**src/rtl/msk_frame_sync.sv**
```systemverilog
// msk_frame_sync: frame synchroniser for the MSK demodulator's hard-decision bit stream.
// Hunts for a sync word with up to MAX_ERR bit errors, optionally in either polarity,
// then reads an 8-bit length field and emits that many payload bytes with frame markers.
//
// Ports:
//   clk        system clock
//   reset_n    asynchronous active-low reset
//   bit_in     demodulated bit, qualified by bit_val
//   bit_val    one-cycle strobe for bit_in
//   byte_out   payload byte, MSB = first received bit; holds between pulses
//   byte_val   one-cycle pulse, byte_out valid
//   sof / eof  first / last payload byte markers, coincident with byte_val
//   sync_det   one-cycle pulse on sync acceptance
//   inverted   polarity of the current/last frame (1 = inverted sync matched)
//   frame_cnt  number of accepted syncs with nonzero length, wrapping

module msk_frame_sync #(
  parameter int unsigned SYNC_LEN  = 32,
  parameter logic [63:0] SYNC_WORD = 64'h1ACFFC1D,
  parameter int unsigned MAX_ERR   = 2,
  parameter bit          INV_EN    = 1'b1
) (
  input  logic        clk,
  input  logic        reset_n,
  input  logic        bit_in,
  input  logic        bit_val,
  output logic [7:0]  byte_out,
  output logic        byte_val,
  output logic        sof,
  output logic        eof,
  output logic        sync_det,
  output logic        inverted,
  output logic [15:0] frame_cnt
);

  localparam logic [SYNC_LEN-1:0] SyncW    = SYNC_WORD[SYNC_LEN-1:0];
  localparam logic [6:0]          SyncLenC = 7'(SYNC_LEN);
  localparam logic [6:0]          MaxErrC  = 7'(MAX_ERR);

  typedef enum logic [1:0] {StHunt, StLen, StPay} state_e;

  state_e              state_q;
  logic [SYNC_LEN-1:0] sr_q;
  logic [6:0]          hunt_cnt_q;
  logic [2:0]          bit_cnt_q;
  logic [7:0]          shift_q;
  logic [7:0]          byte_cnt_q;
  logic                first_q;
  logic [7:0]          byte_out_q;
  logic                byte_val_q;
  logic                sof_q;
  logic                eof_q;
  logic                sync_det_q;
  logic                inverted_q;
  logic [15:0]         frame_cnt_q;

  logic [SYNC_LEN-1:0] sr_next;
  logic [6:0]          hunt_inc;
  logic [6:0]          dist_norm;
  logic [6:0]          dist_inv;
  logic                match_norm;
  logic                match_inv;
  logic [7:0]          shift_next;
  logic                last_bit;

  function automatic logic [6:0] popcnt(input logic [SYNC_LEN-1:0] v);
    logic [6:0] c;
    c = '0;
    for (int i = 0; i < SYNC_LEN; i++) begin
      c = c + {6'd0, v[i]};
    end
    return c;
  endfunction

  always_comb begin
    sr_next    = {sr_q[SYNC_LEN-2:0], bit_in};
    // Saturating at SYNC_LEN makes "== SyncLenC" equivalent to ">= SYNC_LEN".
    hunt_inc   = (hunt_cnt_q == SyncLenC) ? hunt_cnt_q : hunt_cnt_q + 7'd1;
    dist_norm  = popcnt(sr_next ^ SyncW);
    dist_inv   = popcnt(sr_next ^ ~SyncW);
    match_norm = (hunt_inc == SyncLenC) && (dist_norm <= MaxErrC);
    match_inv  = INV_EN && (hunt_inc == SyncLenC) && (dist_inv <= MaxErrC);
    // Length and payload bits are de-inverted with the polarity latched at sync.
    shift_next = {shift_q[6:0], bit_in ^ inverted_q};
    last_bit   = (bit_cnt_q == 3'd7);
  end

  always_ff @(posedge clk or negedge reset_n) begin
    if (!reset_n) begin
      state_q     <= StHunt;
      sr_q        <= '0;
      hunt_cnt_q  <= '0;
      bit_cnt_q   <= '0;
      shift_q     <= '0;
      byte_cnt_q  <= '0;
      first_q     <= 1'b0;
      byte_out_q  <= '0;
      byte_val_q  <= 1'b0;
      sof_q       <= 1'b0;
      eof_q       <= 1'b0;
      sync_det_q  <= 1'b0;
      inverted_q  <= 1'b0;
      frame_cnt_q <= '0;
    end else begin
      byte_val_q <= 1'b0;
      sof_q      <= 1'b0;
      eof_q      <= 1'b0;
      sync_det_q <= 1'b0;
      if (bit_val) begin
        unique case (state_q)
          StHunt: begin
            sr_q       <= sr_next;
            hunt_cnt_q <= hunt_inc;
            // Normal polarity takes priority when both distances qualify.
            if (match_norm) begin
              inverted_q <= 1'b0;
              sync_det_q <= 1'b1;
              bit_cnt_q  <= '0;
              hunt_cnt_q <= '0;
              state_q    <= StLen;
            end else if (match_inv) begin
              inverted_q <= 1'b1;
              sync_det_q <= 1'b1;
              bit_cnt_q  <= '0;
              hunt_cnt_q <= '0;
              state_q    <= StLen;
            end
          end
          StLen: begin
            shift_q   <= shift_next;
            bit_cnt_q <= bit_cnt_q + 3'd1;
            if (last_bit) begin
              if (shift_next == 8'd0) begin
                hunt_cnt_q <= '0;
                state_q    <= StHunt;
              end else begin
                frame_cnt_q <= frame_cnt_q + 16'd1;
                byte_cnt_q  <= shift_next;
                first_q     <= 1'b1;
                state_q     <= StPay;
              end
            end
          end
          StPay: begin
            shift_q   <= shift_next;
            bit_cnt_q <= bit_cnt_q + 3'd1;
            if (last_bit) begin
              byte_out_q <= shift_next;
              byte_val_q <= 1'b1;
              sof_q      <= first_q;
              eof_q      <= (byte_cnt_q == 8'd1);
              first_q    <= 1'b0;
              byte_cnt_q <= byte_cnt_q - 8'd1;
              if (byte_cnt_q == 8'd1) begin
                hunt_cnt_q <= '0;
                state_q    <= StHunt;
              end
            end
          end
          default: state_q <= StHunt;
        endcase
      end
    end
  end

  assign byte_out  = byte_out_q;
  assign byte_val  = byte_val_q;
  assign sof       = sof_q;
  assign eof       = eof_q;
  assign sync_det  = sync_det_q;
  assign inverted  = inverted_q;
  assign frame_cnt = frame_cnt_q;

endmodule

```
**config.mk**
```make
export PLATFORM = ihp-sg13g2
export DESIGN_NAME = msk_frame_sync
export DESIGN_NICKNAME = d
export VERILOG_FILES = /design/src/rtl/msk_frame_sync.sv
export SDC_FILE = /design/constraint.sdc
export NUM_CORES = 1
export LEC_CHECK = 0
export BUFFER_PORTS_ARGS = -buffer_cell sg13g2_buf_2
export CORE_ASPECT_RATIO = 0.8
export CORE_UTILIZATION = 40
export CTS_CLUSTER_DIAMETER = 80
export CTS_CLUSTER_SIZE = 4
export DETAILED_ROUTE_END_ITERATION = 16
export PLACE_DENSITY_LB_ADDON = 0.2
export SYNTH_ARGS = -nofsm -noshare
export SYNTH_HDL_FRONTEND = slang
export SYNTH_SLANG_ARGS = --single-unit
```
**constraint.sdc**
```tcl
create_clock -name clk -period 3.5 [get_ports clk]
set_input_delay 0.35 -clock clk [delete_from_list [all_inputs] [get_ports clk]]
set_output_delay 0.35 -clock clk [all_outputs]
set_load 0.01 [all_outputs]
```
# == After elaboration in Yosys (flattened, before gate mapping) ==
# Index checks and enable logic that the tools add are counted.
# word_totals
reg_bits,88
# classes
n_addsub,66
magnitude_cmp,2
eq_ne,12
mux,41
bitwise_logic,4
reduce_logical,18
# op_table
cell,count
7-bit by 1-bit adder with 7-bit output,50
7-bit 2-to-1 mux,7
8-bit 2-to-1 mux,3
7-bit case mux with 3 select lines,1
19-bit inverter,1
1-bit 2-to-1 mux,18
"16-bit by 1-bit adder with 16-bit output, second input constant",1
8-bit case mux with 2 select lines,1
6-bit by 1-bit adder with 7-bit output,2
"7-bit by 6-bit equality test with 1-bit output, second input constant",2
"7-bit by 2-bit less-or-equal comparator with 1-bit output, second input constant",2
13-bit inverter,1
5-bit by 1-bit adder with 6-bit output,2
2-bit 2-to-1 mux,6
4-bit by 1-bit adder with 5-bit output,2
"2-bit inequality test, second input constant",5
5-bit AND reduction,2
3-bit AND reduction,3
3-bit by 1-bit adder with 4-bit output,2
"8-bit by 1-bit equality test with 1-bit output, second input constant",1
8-bit logical NOT,1
"8-bit by 1-bit subtractor with 8-bit output, second input constant",1
"7-bit by 1-bit adder with 7-bit output, second input constant",1
2-bit by 1-bit adder with 3-bit output,2
other kinds (20),26

# == Longest topological paths before layout ==
# Gate-level depths: netlist of run 1.
# logic_depth
word_depth,38
mapped_depth,19

# == Worst setup path before layout of run 1 ==
# OpenSTA, ideal clock, no wires.
# synth_timing
path_kind,input-to-reg
from,input port bit_in
to,register hunt_cnt_q[5]
setup_ns,0.121
arrival_time_ns,2.383
required_ns,3.379
path_slack_ns,0.996
stages,17
n_path_buf,3
path_cell_list,buf_2 xnor2_1 xnor2_1 xor2_1 nand2_1 a221oi_1 a22oi_1 xnor2_1 xnor2_1 o21ai_1 buf_4 or4_1 a21o_1 a221oi_1 buf_2 nor3_1 or3_1
# synth_between
elab_chain_cells,36
elab_cells_between_ends,74
classes_between,add/sub (62); order compare (2); eq/ne (1); mux (3); bitwise (2); reduce/logical (4)
# synth_rtl
element,line,text
from (decl),25,"input logic bit_in,"
1-bit by 1-bit adder with 2-bit output or 19-bit inverter (tied branches),-,
2-bit by 1-bit adder with 3-bit output or 1-bit by 1-bit adder with 2-bit output (tied branches),70,"c = c + {6'd0, v[i]};"
3-bit by 1-bit adder with 4-bit output or 2-bit by 1-bit adder with 3-bit output (tied branches),70,
4-bit by 1-bit adder with 5-bit output or 3-bit by 1-bit adder with 4-bit output (tied branches),70,
5-bit by 1-bit adder with 6-bit output or 4-bit by 1-bit adder with 5-bit output (tied branches),70,
6-bit by 1-bit adder with 7-bit output or 5-bit by 1-bit adder with 6-bit output (tied branches),70,
7-bit by 1-bit adder with 7-bit output or 6-bit by 1-bit adder with 7-bit output (tied branches),70,
7-bit by 1-bit adder with 7-bit output (24 in a row),70,
7-bit by 2-bit less-or-equal comparator with 1-bit output or 7-bit by 1-bit adder with 7-bit output (tied branches),"82, 70",
1-bit logical AND or 7-bit by 2-bit less-or-equal comparator with 1-bit output (tied branches),"82, 81",
7-bit 2-to-1 mux or 1-bit logical AND (tied branches),"121, 81",
7-bit 2-to-1 mux,115,if (match_norm) begin
7-bit case mux with 3 select lines,110,unique case (state_q)
to (signal assigned),113,hunt_cnt_q <= hunt_inc;
to (decl),44,logic [6:0] hunt_cnt_q;
# Several ways; a longest one is shown, not always the timed one.
# A chain may end at the register's enable or synchronous reset.

# == Final worst setup path of run 1 ==
# layout_timing
from,register sr_q[25]
to,register bit_cnt_q[2]
# layout_between
elab_chain_cells,11
elab_cells_between_ends,21
classes_between,add/sub (12); order compare (2); eq/ne (1); mux (2); bitwise (1); reduce/logical (3)
# layout_rtl
element,line,text
from (decl),43,logic [SYNC_LEN-1:0] sr_q;
from (signal assigned),112,sr_q <= sr_next;
13-bit inverter (no line),-,
7-bit by 1-bit adder with 7-bit output (6 in a row),70,
7-bit by 2-bit less-or-equal comparator with 1-bit output,82,match_inv = INV_EN && (hunt_inc == SyncLenC) && (dist_inv <= MaxErrC);
1-bit logical AND,82,
3-bit inequality test (no line),-,
3-bit AND reduction (no line),-,
to (signal assigned),131,bit_cnt_q <= bit_cnt_q + 3'd1;
to (signal assigned),146,bit_cnt_q <= bit_cnt_q + 3'd1;
to (decl),45,logic [2:0] bit_cnt_q;
# Several ways; a longest one is shown, not always the timed one.

==> results_dict.tcl, run 1 <==
set metrics [dict create \
    critPathRequiredTime_ns 3.68 \
    synth.avg_cell_area_um2 14.5 \
    yosysWarnings 1 \
    cts.sinks 88 \
    h-tree-depth 4 \
    cp_common_cell "xnor2_1" \
    ys_ff_latch 88 \
    violations "max-fanout violations" \
    syn_nets 803 \
    die_w_um 225 \
    numCtsBuffers 17 \
    period_minus_slack_ns 3.12 \
    finalHoldViolCount 0 \
    grt_max_degree 17 \
    nWellTaps 0 \
    metal3_length_um 10600 \
    drive_gt1_share_pct 6.18 \
    final_max_slew_viol_count 0 \
    p_seq_share_pct 28.6 \
    cp.arrival_ns 3.30 \
    avgRoutedWirePerCell_um 25.9 \
    clk_path_buf_depth 2 \
    yosys-top-cells-count "94 x o21ai_1, 88 x dfrbpq_1, 85 x nand2_1, 73 x xnor2_1, 53 x buf_1" \
    cts_hold_buffers 0 \
    power_frac_comb_pct 53.1 \
    synthTopCellsByArea "dfrbpq_1 37%, xnor2_1 9.2%, o21ai_1 7.4%" \
    syn_inst 799 \
    p_sw_uw 2100 \
    core_um2 28000 \
    dieArea_um2 42100 \
    p_per_area_nw_per_um2 446 \
    rows 39 \
    tightest_slew_ns 0.439 \
    post-route-period-util_pct 89.0 \
    slew_headroom_pct 82.5 \
    cp-end-kind "flip-flop" \
    rsz0062_at_grt "false" \
    timing.setup.tns_ns 0 \
    clkTransAtPathRegs_ns 0.03 \
    grt_use_total_pct 7.08 \
    ir_drop_mv 10.1 \
    grt_overflow 0 \
    swShare_pct 37.8 \
    final_cells 841 \
    setup_violations 0 \
    power_leakage_uw 1.03 \
    crit_chain "xnor2_1 > nor4_1 > nor4_1 > nand4_1 > mux2_1 > a22oi_1 > xnor2_1 > xnor2_1 > o21ai_1 > or4_1 > a21o_1 > a221oi_1 > o21ai_1 > and2_1" \
    antenna_found_initial 0 \
    status "finished with violations" \
    firstDrtPassIters 4 \
    synth_flop_cell "dfrbpq_1" \
    r2r_start "sr_q[25]" \
    synth_top_cell_by_area "dfrbpq_1" \
    synth.most_common_cell "o21ai_1" \
    hold_class "in2async" \
    die_h_um 187 \
    area_delta_synth_final_pct 7.80 \
    gp_congestion 0.484 \
    start_util_pct 41.4 \
    antenna_left 0 \
    vias_per_cell 6.51 \
    drv_cap 0 \
    drcViolationCount 0 \
    insertedDiodeCount 0 \
    intPower_uw 3450 \
    cp_max_fo 8 \
    hpwl_um 17300 \
    synthDistinctLibCells 31 \
    fin_util_pct 44.6 \
    start_kind "flip-flop" \
    wl_metal4_um 441 \
    portBuffers 32 \
    critPathLaunch "sr_q[25]" \
    cts_tree "built" \
    cp_slowest_cell "a221oi_1" \
    ys_seq_area_share_pct 37.3 \
    netlist_area_um2 11600 \
    grt_pass1_vias 5531 \
    drtIter0Drc 265 \
    wl_metal2_um 10700 \
    place_inst 815 \
    max_freq_mhz 321 \
    yosys.area.top_type_share_pct 37.3 \
    vias 5473 \
    r2r_cells 14 \
    slowest_delay_ns 0.37 \
    grt_pass1_wl_um 34900 \
    insertion_delay_ns 0.30 \
    critPathKind "reg2reg" \
    layout.nets 839 \
    drv_fanout 1 \
    clock-root-buffer "buf_8" \
    finalPower_uw 5550 \
    pwr-share-clk_pct 18.3 \
    fin_worst_skew_ns 0.00762 \
    ios 33 \
    drt-total-wl_um 21800 \
]
[per-stage QoR]
stage	worst slack [ns]	area [um^2]	hold slack [ns]
floorplan	0.996	11600	0.259
global placement	0.522	11600	0.272
detailed placement	0.309	11600	0.274
CTS	0.330	12400	0.224
global route	0.0955	12500	0.217
finish	0.384	12500	0.243
[layout make-up]
| cell class | count | area [um^2] |
|---|---|---|
| fill | 1692 | 15500 |
| clock buffer | 17 | 749 |
| sequential | 88 | 4310 |
| inverter | 27 | 147 |
| multi-input combinational | 617 | 6530 |
| timing repair buffer | 84 | 684 |
| clock inverter | 8 | 43.5 |
[path summary, 6_finish.rpt]
kind	end	slack, ns
min	frame_cnt[0]	0.24
min in group clk	frame_cnt[15]	0.28
max reg2reg	bit_cnt_q[2]	0.38
max	bit_cnt_q[2]	0.38
max in group asynchronous	sr_q[25]	2.31
min reg2reg	frame_cnt[15]	0.28
[layer usage]
layer	part of all wire [%]	global-route usage, %	up-vias
Metal5	0.032	0	-
Metal4	2.0	0.0216	2
Metal3	49	12.3	111
Metal2	49	16.5	2495
Metal1	-	-	2865
[worst max-delay path: cells and delay by family (launching register included)]
family | cells | cell delay, ns
compound gates | 5 | 1.05
simple gates | 5 | 0.87
xor+xnor | 3 | 0.60
flops | 1 | 0.26
mux | 1 | 0.21
[what timing repair did]
action	4_1_cts	5_1_grt
setup buffers	0	1
hold endpoints to repair	0	0
resized for setup	0	0
setup endpoints to repair	0	2
[power groups by stage]
stage	combinational, uW	clock [uW]	sequential (uW)
final	2950	1020	1590
after global routing	3260	1070	1600
after CTS	2880	1040	1590
after detailed placement	2860	0	1600
after global placement	2780	0	1600
after floorplan	2610	0	1520
[sequential cells by signal (all words and copies together), names as in the netlist]
name and flops:
bit_cnt_q 3, hunt_cnt_q 7, frame_cnt 16, sof 1, byte_val 1, state_q 2
sync_det 1, byte_cnt_q 8, byte_out 8, inverted 1, shift_q 7, first_q 1
sr_q 31, eof 1
[layout by cell type (no fill, tap or decap)]
cell type  Yosys  layout
mux2_1        37      37
or4_1          2       2
xor2_1        25      25
buf_1         53      51
or2_1         15      15
buf_16         0      16
nor2_1        49      49
o21ai_1       94      94
buf_8          4       2
nand2b_1      21      21
and2_1        23      23
nor3_1        25      25
dfrbpq_1      88      88
nand3_1       25      25
and4_1         5       5
nor3_2         1       1
or3_1          6       6
a21oi_2        1       1
nor2b_1       15      15
a21o_1        21      21
nand3b_1       1       1
and3_1         6       6
a21oi_1       44      44
inv_1         27      35
xnor2_1       73      73
nor4_1        13      13
buf_2          9      32
a22oi_1        5       5
nand4_1       11      11
a221oi_1      14      14
nand2_1       85      85
[kinds of logic (layout without fill, tap and decap cells)]
logic type,count (synthesis),in the layout,share of synthesized area (%)
simple gates,303,303,22.9
flops,88,88,37.3
xor+xnor,98,98,12.3
buf+inv,94,136,6.25
compound gates,179,179,15.5
mux,37,37,5.81
Note: power is estimated with default switching activity, not from simulation.
==> inputs of run 2 (changes only) <==
--- a/config.mk
+++ b/config.mk
@@ -8,5 +8,5 @@
 export BUFFER_PORTS_ARGS = -buffer_cell sg13g2_buf_2
 export CORE_ASPECT_RATIO = 0.8
-export CORE_UTILIZATION = 40
+export CORE_UTILIZATION = 62
 export CTS_CLUSTER_DIAMETER = 80
 export CTS_CLUSTER_SIZE = 4
==> constraint.sdc (replaced) <==
create_clock -name clk -period 3.5 [get_ports clk]
set_input_delay 0 -clock clk [delete_from_list [all_inputs] [get_ports clk]]
set_output_delay 0 -clock clk [all_outputs]
set_load 0.01 [all_outputs]
==> run 2 against run 1 <==
The flow still finishes with violations (max-fanout violations). Die area down 30%. Critical path depth unchanged. Sequential share of layout area fell by 0.070 points. Count of clock-buffer cells in the layout is the same. Final area is 0.20% higher. Clock skew rose by 0.0052 ns. Worst hold slack improved by 0.036 ns. Register-to-register slack got worse by 0.07 ns. Final cell count grew 0.24%. Sequential power hardly changed. Critical path type unchanged.
==> results_dict.tcl, run 2 (synthesis results as in run 1) <==
set metrics [dict create \
    status "finished with violations" \
    violations "max-fanout violations" \
    rows 31 \
    start_kind "flip-flop" \
    max_freq_mhz 314 \
    antenna_found_initial 0 \
    final_max_slew_viol_count 0 \
    insertedDiodeCount 0 \
    cts_tree "built" \
    critPathLaunch "sr_q[15]" \
    period_minus_slack_ns 3.19 \
    insertion_delay_ns 0.30 \
    layout.nets 841 \
    drive_gt1_share_pct 6.05 \
    use_metal2_pct 26.5 \
    swShare_pct 38.9 \
    die_h_um 157 \
    drtIter0Drc 358 \
    place_inst 815 \
    rsz0062_at_grt "false" \
    finalHoldViolCount 0 \
    core_um2 17800 \
    p_seq_share_pct 28.4 \
    firstDrtPassIters 4 \
    layout_commonest_cell "o21ai_1" \
    portBuffers 32 \
    vias_per_cell 6.77 \
    power_leakage_uw 0.418 \
    final_cells 843 \
    area_delta_synth_final_pct 8.02 \
    r2r_start "sr_q[15]" \
    start_util_pct 64.8 \
    cts.sinks 88 \
    critPathKind "reg2reg" \
    clkTransAtPathRegs_ns 0.03 \
    clk_path_buf_depth 2 \
    grt_busiest_layer "Metal2" \
    tightest_slew_ns 0.470 \
    critPathRequiredTime_ns 3.68 \
    cts_resized 0 \
    nWellTaps 0 \
    hold_class "reg2reg" \
    grt_use_total_pct 10.6 \
    grt_pass1_wl_um 36800 \
    post-route-period-util_pct 91.0 \
    setup_violations 0 \
    h-tree-depth 4 \
    pwr-share-clk_pct 18.2 \
    drv_cap 0 \
    max_flop_register "sr_q" \
    cp-end-kind "flip-flop" \
    grt_pass1_vias 5723 \
    grt_util_metal3_pct 17.1 \
    gp_congestion 0.514 \
    drcViolationCount 0 \
    timing.setup.tns_ns 0 \
    clock-root-buffer "buf_8" \
    avgRoutedWirePerCell_um 26.5 \
    finalPower_uw 5600 \
    cp.arrival_ns 3.37 \
    drt-total-wl_um 22300 \
    die_w_um 188 \
    intPower_uw 3420 \
    slowest_delay_ns 0.39 \
    ir_drop_mv 18.0 \
    p_per_area_nw_per_um2 448 \
    antenna_left 0 \
    cp_common_cell "o21ai_1" \
    fill_cells 810 \
    largest_reg_flops 31 \
    p_sw_uw 2180 \
    ios 33 \
    grt_overflow 0 \
    crit_chain "xnor2_1 > xnor2_1 > xnor2_1 > a21o_1 > a22oi_1 > nor3_1 > o21ai_1 > o21ai_1 > o21ai_1 > or4_1 > a21o_1 > a221oi_1 > o21ai_1 > and2_1" \
    cp_max_fo 8 \
    dieArea_um2 29500 \
    drv_fanout 1 \
    cp_slowest_cell "a221oi_1" \
    power_frac_comb_pct 53.5 \
    r2r_slack_ns 0.31 \
    final_cell_mix "94 x o21ai_1, 88 x dfrbpq_1, 85 x nand2_1" \
    vias 5705 \
    hpwl_um 17300 \
    numCtsBuffers 17 \
    fin_worst_skew_ns 0.0128 \
    hp-start "frame_cnt[15]" \
    slew_headroom_pct 81.3 \
    grt_use_metal4_pct 0.157 \
    grt_max_degree 17 \
]
## run 2: cell count changes in the layout (fill, tap and decap cells not counted)
cell / delta
buf_8: -1
dlygate4sd3_1: +3
## run 2: power groups by stage
stage	Combinational (uW)	Sequential, uW	Clock, uW
after floorplan	2610	1520	0
after global placement	2770	1590	0
after detailed placement	2900	1600	0
after CTS	2920	1580	1030
after global routing	3270	1600	1060
final	2990	1590	1020
## run 2: final cells by class
cell class / count / area, um^2 / share of cell area [%]
Clock buffer: 17 / 749 / 6.00
Clock inverter: 8 / 43.5 / 0.349
Inverter: 27 / 147 / 1.18
Multi-Input combinational cell: 617 / 6530 / 52.3
Sequential cell: 88 / 4310 / 34.5
Timing Repair Buffer: 86 / 709 / 5.68
## run 2: layer usage
layer	part of all wire, %	wire, um
Metal5	0.090	20
Metal4	4.1	925
Metal3	47	10400
Metal2	49	11000
## run 2: worst max-delay path: cells and delay by family (launching register included)
kind	cells	cell delay, ns
and+or+nand+nor	3	0.54
xor gates and xnor gates	3	0.82
AOI/OAI and AO/OA	8	1.47
DFF	1	0.24
## run 2: final timing paths
check                                      to  depth (start not counted)
worst max-delay path             bit_cnt_q[2]                         14
worst min-delay path            frame_cnt[15]                          1
worst max register to register   bit_cnt_q[2]                         14
worst min register to register  frame_cnt[15]                          1
max in group asynchronous            sr_q[12]                          6
min in group asynchronous          state_q[0]                          2
## run 2: metrics by stage
step | setup WS (ns) | hold WS (ns) | area (um^2) | utilization, %
after global placement | 0.594 | 0.230 | 11600 | 65.3
after floorplan | 1.02 | 0.0970 | 11600 | -
after global routing | 0.0716 | 0.303 | 12500 | 70.0
after CTS | 0.387 | 0.0109 | 12500 | 69.9
final | 0.314 | 0.279 | 12500 | 70.0
after detailed placement | 0.393 | 0.230 | 11600 | 65.3
## run 2: repair_timing
action                    in CTS  in global routing
hold buffers                   2                  1
setup buffers                  0                  0
hold endpoints to repair       5                  1
==> inputs of run 3 (changes only) <==
ABC_AREA = 1   (was not set)
==> run 3 against run 2 <==
The flow still finishes with violations (max-fanout violations). Sequential share of layout area is 0.99 points higher. Critical path depth up 11. First-iteration DRC count fell by 10%. Count of clock-buffer cells in the layout is the same. Final area is 2.8% lower. Worst hold slack got worse by 0.022 ns. Non-clock buffer count is 20 lower. Final cell count up 7.8%. Setup slack improved by 0.45 ns. Utilization is 0.19 points lower. Sequential cell count stayed put. Register-to-register slack better by 0.45 ns. Critical endpoint is now bit_cnt_q[1]. Largest cell class unchanged.
==> results_dict.tcl, run 3 <==
set metrics [dict create \
    layout.nets 907 \
    start_util_pct 63.4 \
    yosys-top-cells-count "188 x nand2_1, 105 x inv_1, 88 x dfrbpq_1, 66 x nand3_1, 65 x xnor2_1" \
    ys_seq_area_share_pct 39.1 \
    final_cell_mix "188 x nand2_1, 113 x inv_1, 88 x dfrbpq_1" \
    start_kind "flip-flop" \
    firstDrtPassIters 5 \
    die_h_um 154 \
    tightest_slew_ns 0.347 \
    fin_worst_skew_ns 0.0114 \
    grt_pass1_wl_um 32700 \
    period_minus_slack_ns 2.74 \
    hpwl_um 15900 \
    ios 33 \
    preCtsSetupSlack_ns 0.786 \
    finalInstanceArea_um2 12100 \
    synth_comb_area_leader "simple AND/OR/NAND/NOR gates" \
    synthSimpleGateAreaFrac_pct 30.5 \
    postPlaceCellArea_um2 11300 \
    setup_violations 0 \
    slew_headroom_pct 86.2 \
    largest_reg_flops 31 \
    nWellTaps 0 \
    final_max_slew_viol_count 0 \
    r2r_slack_ns 0.76 \
    synth_top_cell_by_area "dfrbpq_1" \
    rows 31 \
    avgRoutedWirePerCell_um 22.1 \
    critPathRequiredTime_ns 3.68 \
    cts_resized 0 \
    die_w_um 184 \
    cts.sinks 88 \
    drcViolationCount 0 \
    insertedDiodeCount 0 \
    max_freq_mhz 365 \
    synth_compound_area_share_pct 11.4 \
    cp-end-kind "flip-flop" \
    synth_flop_cell "dfrbpq_1" \
    synthTopCellsByArea "dfrbpq_1 39%, nand2_1 12%, xnor2_1 8.6%" \
    area_delta_synth_final_pct 10.2 \
    post-route-period-util_pct 78.3 \
    insertion_delay_ns 0.30 \
    synthDistinctLibCells 30 \
    violations "max-fanout violations" \
    cts_tree "built" \
    timing.setup.tns_ns 0 \
    clock-root-buffer "buf_8" \
    ys_ff_latch 88 \
    grt_use_total_pct 9.84 \
    r2r_cells 25 \
    finalHoldViolCount 0 \
    status "finished with violations" \
    fin_ws_ns 0.759 \
    syn_inst 838 \
    syn_nets 842 \
    drive_gt1_share_pct 13.3 \
    synth.most_common_cell "nand2_1" \
    hold_class "in2async" \
    gp_congestion 0.494 \
    critPathKind "reg2reg" \
    drtIter0Drc 322 \
    numCtsBuffers 17 \
    drv_fanout 1 \
    yosysWarnings 1 \
    antenna_found_initial 0 \
    vias 5513 \
    clk_path_buf_depth 2 \
    drv_cap 0 \
    h-tree-depth 4 \
    yosys.area.top_type_share_pct 39.1 \
    muxShareOfSynthArea_pct 0.165 \
    grt_pass1_vias 5363 \
    vias_per_cell 6.06 \
    portBuffers 32 \
    clkTransAtPathRegs_ns 0.03 \
    grt_overflow 0 \
    drt-total-wl_um 20100 \
    max_flop_register "sr_q" \
    synth.avg_cell_area_um2 13.1 \
    r2r_start "sr_q[12]" \
    antenna_left 0 \
    core_um2 17400 \
    rsz0062_at_grt "false" \
    synthXorXnorAreaFrac_pct 10.9 \
    netlist_area_um2 11000 \
    cp_max_fo 6 \
    cp.arrival_ns 2.92 \
    r2r-end "bit_cnt_q[1]" \
    layout_commonest_cell "nand2_1" \
    dieArea_um2 28400 \
    grt_max_degree 17 \
]
## run 3: how the worst max path moves through the flow
stage | startpoint | to | cells after the start | slack, ns
3_5_place_dp | sr_q[10] | bit_cnt_q[1] | 25 | 0.79
3_3_place_gp | sr_q[12] | bit_cnt_q[1] | 21 | 0.96
4_1_cts | sr_q[10] | bit_cnt_q[1] | 25 | 0.78
6_report | sr_q[12] | bit_cnt_q[1] | 25 | 0.76
2_1_floorplan | inverted | frame_cnt[15] | 24 | 1.26
5_1_grt | sr_q[1] | inverted | 28 | 0.41
## run 3: per-layer routing
layer   GRT usage (%)  wire, um  share of wire [%]
Metal5              0        25               0.12
Metal4         0.0317       904                4.5
Metal3           15.8      8940                 44
Metal2           24.4     10200                 51
## run 3: cell families (layout without fill, tap and decap cells)
family,after synthesis,after routing
simple gates,407,407
buf+inv,133,204
compound gates,126,126
flops,88,88
xor+xnor,83,83
mux,1,1
## run 3: repair_timing
item / 4_1_cts / 5_1_grt
hold endpoints to repair: 5 / 0
hold buffers: 3 / 0
setup buffers: 0 / 0
## run 3: cell type report
cell class / instances / area [um^2]
multi-input combinational: 617 / 5840
sequential: 88 / 4310
inverter: 113 / 633
clock inverter: 8 / 43.5
fill: 804 / 5240
clock buffer: 17 / 749
timing repair buffer: 66 / 564
## run 3: worst max-delay path, stage by stage, from the launching register on
cell      delay [ns]
dfrbpq_1        0.28
xnor2_1         0.17
xnor2_1         0.19
nand3b_1        0.20
nand2_1         0.08
nand2_1         0.12
a21oi_2         0.15
inv_1           0.07
nand2_1         0.05
nand3_1         0.08
nand2_1         0.08
nand2_1         0.11
a21oi_2         0.12
inv_2           0.05
nand2_1         0.04
nand3_1         0.08
nand2_2         0.07
nand2_1         0.07
nand2_1         0.06
nand2_2         0.05
nor3_1          0.10
nand2_1         0.12
nand3_1         0.12
nand2_2         0.08
nand2_1         0.05
nand2_1         0.04
## run 3: per-stage QoR
stage | utilization, % | std cells | hold WS, ns
2_1_floorplan | - | 838 | 0.0970
3_3_place_gp | 65.0 | 881 | 0.195
3_5_place_dp | 65.0 | 881 | 0.201
4_1_cts | 69.8 | 909 | 0.242
5_1_grt | 69.8 | 909 | 0.228
6_report | 69.8 | 909 | 0.257
Power of run 3 is not shown: default switching activity piles up to over one toggle a cycle in this logic, so the estimate is an artifact.
